===== src/rtl/seg7_scan_ctrl.sv =====
// rtl/seg7_scan_ctrl.sv - memory-mapped 8-digit seven-segment scan controller
// Store data lands in digit/control registers; two 4-digit groups are scanned together.
module seg7_scan_ctrl #(
  parameter int SCAN_DIV = 25000
) (
  input  logic        clk,
  input  logic        rstn,
  input  logic        seg_we,
  input  logic [1:0]  seg_addr,
  input  logic [15:0] seg_wdata,
  output logic [7:0]  seg_out0,
  output logic [7:0]  seg_out1,
  output logic [7:0]  tub_sel,
  output logic        frame_tick
);

  localparam int DIV_W = $clog2(SCAN_DIV);
  localparam logic [DIV_W-1:0] DIV_LAST = DIV_W'(SCAN_DIV - 1);

  logic [15:0]      dig_lo;
  logic [15:0]      dig_hi;
  logic [7:0]       blank;
  logic [7:0]       dp;
  logic [DIV_W-1:0] div_cnt;
  logic [1:0]       slot;
  logic             slot_end;

  logic [15:0] lo_sh;
  logic [15:0] hi_sh;
  logic [7:0]  hex_lo;
  logic [7:0]  hex_hi;
  logic [2:0]  idx_lo;
  logic [2:0]  idx_hi;
  logic [7:0]  seg0_nxt;
  logic [7:0]  seg1_nxt;
  logic [7:0]  tub_nxt;
  logic        frame_nxt;

  // Segment pattern {a..g, dp} with dp cleared; dp is merged in by the caller.
  function automatic logic [7:0] hex_seg(input logic [3:0] v);
    case (v)
      4'h0:    hex_seg = 8'hFC;
      4'h1:    hex_seg = 8'h60;
      4'h2:    hex_seg = 8'hDA;
      4'h3:    hex_seg = 8'hF2;
      4'h4:    hex_seg = 8'h66;
      4'h5:    hex_seg = 8'hB6;
      4'h6:    hex_seg = 8'hBE;
      4'h7:    hex_seg = 8'hE0;
      4'h8:    hex_seg = 8'hFE;
      4'h9:    hex_seg = 8'hF6;
      4'hA:    hex_seg = 8'hEE;
      4'hB:    hex_seg = 8'h3E;
      4'hC:    hex_seg = 8'h9C;
      4'hD:    hex_seg = 8'h7A;
      4'hE:    hex_seg = 8'h9E;
      default: hex_seg = 8'h8E;
    endcase
  endfunction

  assign slot_end = (div_cnt == DIV_LAST);

  always_ff @(posedge clk or negedge rstn) begin
    if (!rstn) begin
      dig_lo <= 16'h0000;
      dig_hi <= 16'h0000;
      blank  <= 8'hFF;
      dp     <= 8'h00;
    end else if (seg_we) begin
      case (seg_addr)
        2'd0:    dig_lo <= seg_wdata;
        2'd1:    dig_hi <= seg_wdata;
        2'd2: begin
          blank <= seg_wdata[15:8];
          dp    <= seg_wdata[7:0];
        end
        default: ;
      endcase
    end
  end

  // Free-running scan; writes never touch it.
  always_ff @(posedge clk or negedge rstn) begin
    if (!rstn) begin
      div_cnt <= '0;
      slot    <= 2'd0;
    end else if (slot_end) begin
      div_cnt <= '0;
      slot    <= slot + 2'd1;
    end else begin
      div_cnt <= div_cnt + DIV_W'(1);
    end
  end

  always_comb begin
    lo_sh     = dig_lo >> {slot, 2'b00};
    hi_sh     = dig_hi >> {slot, 2'b00};
    idx_lo    = {1'b0, slot};
    idx_hi    = {1'b1, slot};
    hex_lo    = hex_seg(lo_sh[3:0]);
    hex_hi    = hex_seg(hi_sh[3:0]);
    seg0_nxt  = blank[idx_lo] ? 8'h00 : {hex_lo[7:1], dp[idx_lo]};
    seg1_nxt  = blank[idx_hi] ? 8'h00 : {hex_hi[7:1], dp[idx_hi]};
    tub_nxt   = 8'h00;
    tub_nxt[idx_lo] = ~blank[idx_lo];
    tub_nxt[idx_hi] = ~blank[idx_hi];
    frame_nxt = slot_end && (slot == 2'd3);
  end

  always_ff @(posedge clk or negedge rstn) begin
    if (!rstn) begin
      seg_out0   <= 8'h00;
      seg_out1   <= 8'h00;
      tub_sel    <= 8'h00;
      frame_tick <= 1'b0;
    end else begin
      seg_out0   <= seg0_nxt;
      seg_out1   <= seg1_nxt;
      tub_sel    <= tub_nxt;
      frame_tick <= frame_nxt;
    end
  end

endmodule


===== config.mk =====
export PLATFORM = ihp-sg13g2
export DESIGN_NAME = seg7_scan_ctrl
export DESIGN_NICKNAME = d
export VERILOG_FILES = /design/src/rtl/seg7_scan_ctrl.sv
export SDC_FILE = /design/constraint.sdc
export NUM_CORES = 1
export LEC_CHECK = 0
export BUFFER_PORTS_ARGS = -buffer_cell sg13g2_buf_2
export CAP_MARGIN = 5
export CORE_MARGIN = 25
export CORE_UTILIZATION = 30
export DETAILED_ROUTE_END_ITERATION = 6
export GPL_ROUTABILITY_DRIVEN = 0
export PLACE_DENSITY = 0.46
export SKIP_LAST_GASP = 1
export SLEW_MARGIN = 30
export SYNTH_ARGS = -nofsm -noshare
export SYNTH_HDL_FRONTEND = slang
export SYNTH_SLANG_ARGS = --single-unit

===== constraint.sdc =====
create_clock -name clk -period 3.5 [get_ports clk]
set_clock_uncertainty 0.15 [all_clocks]
set_input_delay 0 -clock clk [delete_from_list [all_inputs] [get_ports clk]]
set_output_delay 0 -clock clk [all_outputs]
set_load 0.02 [all_outputs]

---- Word level (Yosys, flattened, before mapping) ----
Memory sizes are Yosys's and may differ from the RTL's.
Index checks and enable logic that the tools add are counted.
word-level totals
  output and inout bits ................... 25
  word-level logic and storage cells ...... 50
  memory bits (read-only) ................. 224
  memories kept ........................... 2
  register bits ........................... 90
cells by class
  muxes and demuxes ....................... 16
  order comparisons ....................... 4
  bitwise operators ....................... 3
  shifts and indexed selects .............. 2
  add/subtract/negate cells ............... 2
  reduce and logical (&&, ||, !) cells .... 7
  equal/unequal tests ..................... 4
memories
  name             depth  bits a word  rd ports  clocked after memory_dff  wr ports  line  RTL
  (no name shown)  16     7            1         0                         0         41    case (v)
  (no name shown)  16     7            1         0                         0         41
operators with widths
  operator               count
  $shr 16x4->4           2
  $mux 8                 2
  $add 15x1->15 const B  1
  $eq 15x15->1 const B   1
  $mux 15                1
  $and 8x4->8            1
  $bmux 1 s2             4
  $bwmux 8               1
  $mux 1                 6
  $reduce_and 2->1       3
  $demux 1 s2            2
  $eq 2x2->1 const B     2
  $lt 2x4->1 const B     1
  $lt 3x4->1 const B     1
  $ge 3x1->1 const B     1
  $logic_and 1x1->1      3
  $add 2x1->2 const B    1
  $eq 2x1->1 const B     1
  $ge 2x1->1 const B     1
  $logic_not 2->1        1
  $not 1->1              2

---- Longest topological paths before layout ----
  depth after elaboration ................. 6
  depth in mapped cells ................... 6
  mapped depth without buffers ............ 4

---- Worst setup path before layout ----
OpenSTA, ideal clock, no wires.
  kind .................................... register to register
  from .................................... register slot[0]
  to ...................................... register seg_out1[4]
  setup time .............................. 0.117 ns
  data arrival time ....................... 0.928 ns
  path buffers ............................ 2
  path slack .............................. 2.305 ns
  cell stages (with the launch flop) ...... 7
  period minus slack after synthesis ...... 1.195 ns
  cells stage by stage .................... dfrbpq_1 -> buf_8 -> mux4_1 -> buf_4 -> nor3_1 -> a22oi_1 -> and3_1
on the way
  longest elaborated chain between the ends .. 3
  elaborated cells between the ends (all ways) .. 5
  those cells by class .................... 1 x shift; 3 x mux; 1 x memory
ends and longest elaborated chain
  what                                        line     RTL
  start, declared                             25       logic [1:0] slot;
  start signal, assigned                      89       slot <= slot + 2'd1;
  $shr 16x4->4 or $bmux 1 s2 (tied branches)  97, 103
  $mem_v2 16x7 or $mux 1 (tied branches)      n/a
  $mux 8 (*)                                  103      seg1_nxt = blank[idx_hi] ? 8'h00 : {hex_hi[7:1], dp[idx_hi]};
  via seg1_nxt[4]                             35       logic [7:0] seg1_nxt;
  end signal, assigned                        118      seg_out1 <= seg1_nxt;
  end, declared                               12       output logic [7:0] seg_out1,
The timed path passes the listed nets; every way through them passes the cells marked *. The select of a mux whose other input is x is not followed.
A chain may end at the register's enable or synchronous reset.

---- Worst setup path after layout ----
  from .................................... register slot[1]
  to ...................................... register seg_out1[2]
Same word-level chain as after synthesis.

==> summary.md <==
| Metric | Value |
|---|---|
| Area leader, netlist | `sg13g2_dfrbpq_1` |
| Final setup fails | `0` |
| Clock latency on the worst-skew pair | `~300 ps` |
| Hold Slack | `around 83 ps` |
| Maximum buffer depth of the clock tree | `2` |
| Library cell contributing the largest single delay on the critical path | `sg13g2_mux4_1` |
| Top area cells in the synthesized netlist | `sg13g2_dfrbpq_1 60%, sg13g2_mux2_1 11%, sg13g2_mux4_1 6.2%` |
| Wire length on Metal2 | `roughly 6.4 mm` |
| Post-synthesis sequential element count | `90` |
| CP Capture Type | `register` |
| Count of cell types in the netlist | `31` |
| Final Hold Viols | `0` |
| Combined global-route utilization of all metal layers | `under 10%` |
| Total gr overflow | `0` |
| Clock tree root buffer cell | `sg13g2_buf_8` |
| Max-slew violation count | `0` |
| Gate family responsible for the most delay along the worst path | `buffers and inverters` |
| Arr. time, crit path | `roughly 1800 ps` |
| Commonest cells after routing, fill and taps aside | `90 x sg13g2_dfrbpq_1, 46 x sg13g2_mux2_1, 45 x sg13g2_buf_2` |
| Net total in the final layout | `435` |
| Well-Tap Cells | `0` |
| Antenna violations before repair | `0` |
| Clock-pin slew reported for the worst setup and hold paths after clock tree synthesis | `about 30 ps` |
| Post-synthesis average cell area | `around 23 um2` |
| WL Metal3 | `roughly 6.4 mm` |
| Worst path cell trace | `buf_1 -> mux4_1 -> buf_1 -> buf_1 -> and2_1 -> a221oi_1` |
| N_diodes | `0` |
| Vert. Die Dim | `approximately 210 um` |
| Power per Cell Area | `326.8 mW/mm2` |
| Violation count after the first detailed-routing iteration | `between 100 and 150` |
| Net count after synthesis | `334` |
| CTS Sinks | `90` |
| Vias | `approximately 2600` |
| Number of instances in the placed design | `roughly 370` |
| Fraction of post-synthesis cell area in the top cell type by area | `between 60 and 70%` |
| Port-buffer cells | `45` |
| Cell Int Power | `roughly 2400 uW` |
| Clock power share | `about a third` |
| # fillers | `1428` |
| Htree depth | `4` |
| Reported net switching power | `511.9 uW` |
| Critical Path Start Type | `register` |
| Fraction of power consumed by combinational cells | `approximately a tenth` |
| Detailed Routing Iterations Pass 1 | `4` |
| Setup repair after global routing missed its margin | `false` |
| CP max FO | `7` |
| Critical path's most frequent cell | `sg13g2_buf_1` |
| Total number of placement rows | `40` |
| Relative slew slack | `between 80% and 90%` |
| Violated checks | `max-fanout violations` |
| Synthesis Warnings | `1` |
| Setup Total Neg Slack | `0 ps` |
| Layout area overhead | `21.66%` |
| Fraction of layout instances using a drive strength above 1 | `around 16%` |
| Worst Max-Slew Pin Slew | `~340 ps` |
| Type of the worst min-delay path | `in2reg` |
| Maximum single-stage delay on the critical path | `340 ps` |
| Portion of the clock cycle consumed by the worst path in the final layout | `50.92%` |
| Placeable Area | `roughly 0.024 mm2` |
| Time the worst path needs with I/O delays and setup | `around 1800 ps` |
| Result of the run | `finished with violations` |
| Starting density of the core | `31.21%` |
| Routed Wire Length | `~13 mm` |
| Leakage dissipation | `~0.98 uW` |
| Number of CTS-inserted buffers | `17` |
| Wire length of the first global-routing pass | `~20 mm` |
| Pins over their fanout limit | `1` |
| Number of global-route vias before repair | `2927` |
| Crit path required time | `3510 ps` |
| Post-cts gate resize count | `0` |
| Die ar. | `roughly 0.043 mm2` |
| Number of top-level pins | `46` |
| Sequential cell area fraction in the yosys report | `between 60 and 70%` |
| Highest clock rate | `~560 MHz` |
| Half-perimeter wire length of the detailed placement result | `between 9 and 10 mm` |
| Number of maximum-capacitance constraint violations | `0` |
| Final std cells w/o fill | `about 420` |
| Sw Share | `17.55%` |
| Largest net degree at the start of global routing | `17` |
| TritonCTS clock tree | `built` |
| Commonest non-fill, non-tap cell in the layout | `sg13g2_dfrbpq_1` |
| DRC violation count after routing | `0` |
| CP bufs+invs | `3` |
| Mean routed wirelength per cell | `slightly above 30 um` |
| Final ANT Viol Nets | `0` |
| Metal4 wire length | `~85 um` |
| Horiz. Die Dim | `between 200 and 250 um` |
| Post-synthesis instance area | `roughly 0.0073 mm2` |
| Worst supply voltage drop on vdd | `5.159 mV` |
| Setup Crit Path Kind | `reg2reg` |
| Fraction of power consumed by sequential logic | `approximately 55%` |
| Number of standard cells after synthesis | `about 310` |
| Mean number of vias per cell | `about 6` |
[flip-flops by register name (all words and copies together) (netlist names)]
name,cells
blank,8
dig_hi,16
dig_lo,16
div_cnt,15
dp,8
frame_tick,1
seg_out0,8
seg_out1,8
slot,2
tub_sel,8
[synth_stat cells (all sizes together)]
| library cell | instances |
|---|---|
| a21o | 3 |
| a21oi | 5 |
| a221oi | 9 |
| a22oi | 2 |
| and2 | 18 |
| and3 | 2 |
| and4 | 1 |
| buf | 17 |
| dfrbpq | 90 |
| inv | 9 |
| mux2 | 46 |
| mux4 | 12 |
| nand2 | 18 |
| nand2b | 5 |
| nand3 | 6 |
| nand3b | 3 |
| nand4 | 2 |
| nor2 | 14 |
| nor2b | 9 |
| nor3 | 7 |
| nor4 | 3 |
| o21ai | 13 |
| or2 | 3 |
| xnor2 | 11 |
| xor2 | 5 |
[layout make-up]
type	instances	area [um2]	area share [%]
sequential	90	4409	49.38
multi-input combinational	197	2696	30.20
timing repair buffer	99	990.7	11.10
clock buffer	17	749.3	8.393
inverter	9	50.80	0.5690
clock inverter	6	32.66	0.3658
[routing by layer]
layer / global-route usage (%) / up-vias / part of all wire (%)
Metal3: 7.622 / 16 / 50
Metal4: 0.06243 / 0 / 0.66
Metal2: 9.511 / 1161 / 50
Metal1: - / 1396 / -
Metal5: 0 / - / 0
[path summary, 6_finish.rpt]
check | startpoint | to | slack [ps] | depth (start not counted)
setup / recovery | slot[1]$_DFFE_PN0P_ | seg_out1[2]$_DFF_PN0_ | 1720 | 6
hold / removal | seg_wdata[9] | blank[1]$_DFFE_PN1P_ | 80 | 3
setup reg to reg | slot[1]$_DFFE_PN0P_ | seg_out1[2]$_DFF_PN0_ | 1720 | 6
hold reg to reg | div_cnt[1]$_DFF_PN0_ | div_cnt[1]$_DFF_PN0_ | 140 | 1
max in group asynchronous | rstn | tub_sel[4]$_DFF_PN0_ | 2140 | 6
min in group asynchronous | rstn | div_cnt[9]$_DFF_PN0_ | 140 | 2
[power groups by stage]
stage | clock network, uW | registers [uW] | logic, uW
final | 1010 | 1610 | 304
after floorplan | 0 | 1620 | 177
after CTS | 1030 | 1610 | 310
after global placement | 0 | 1620 | 290
after global routing | 1070 | 1620 | 336
after detailed placement | 0 | 1620 | 293
[what timing repair did]
| action | in CTS | in global routing |
|---|---|---|
| setup buffers | 0 | 0 |
| endpoints found under the hold margin | 58 | 0 |
| hold buffers | 21 | 0 |
[kinds of logic after synthesis]
| family | count (synthesis) | share of synthesized area, % |
|---|---|---|
| AO/OA/AOI/OAI | 32 | 4.820 |
| XOR/XNOR | 16 | 3.164 |
| buffers and inverters | 26 | 3.189 |
| flip-flops | 90 | 60.07 |
| multiplexers | 58 | 17.60 |
| AND/OR/NAND/NOR | 91 | 11.15 |
[metrics by stage]
step	area, um2	setup WS, ps	util, %	total power (uW)
floorplan	7339	2305	-	1799
global placement	7804	1762	33.19	1910
detailed placement	7804	1708	33.19	1913
CTS	8929	1714	37.97	2948
global route	8929	1596	37.97	3023
finish	8929	1718	37.97	2917
[tightest hold or removal path: stages]
cell	delay (ps)
sg13g2_dlygate4sd3_1	340
sg13g2_buf_2	90
sg13g2_o21ai_1	60
(Power assumes the default switching activity.)
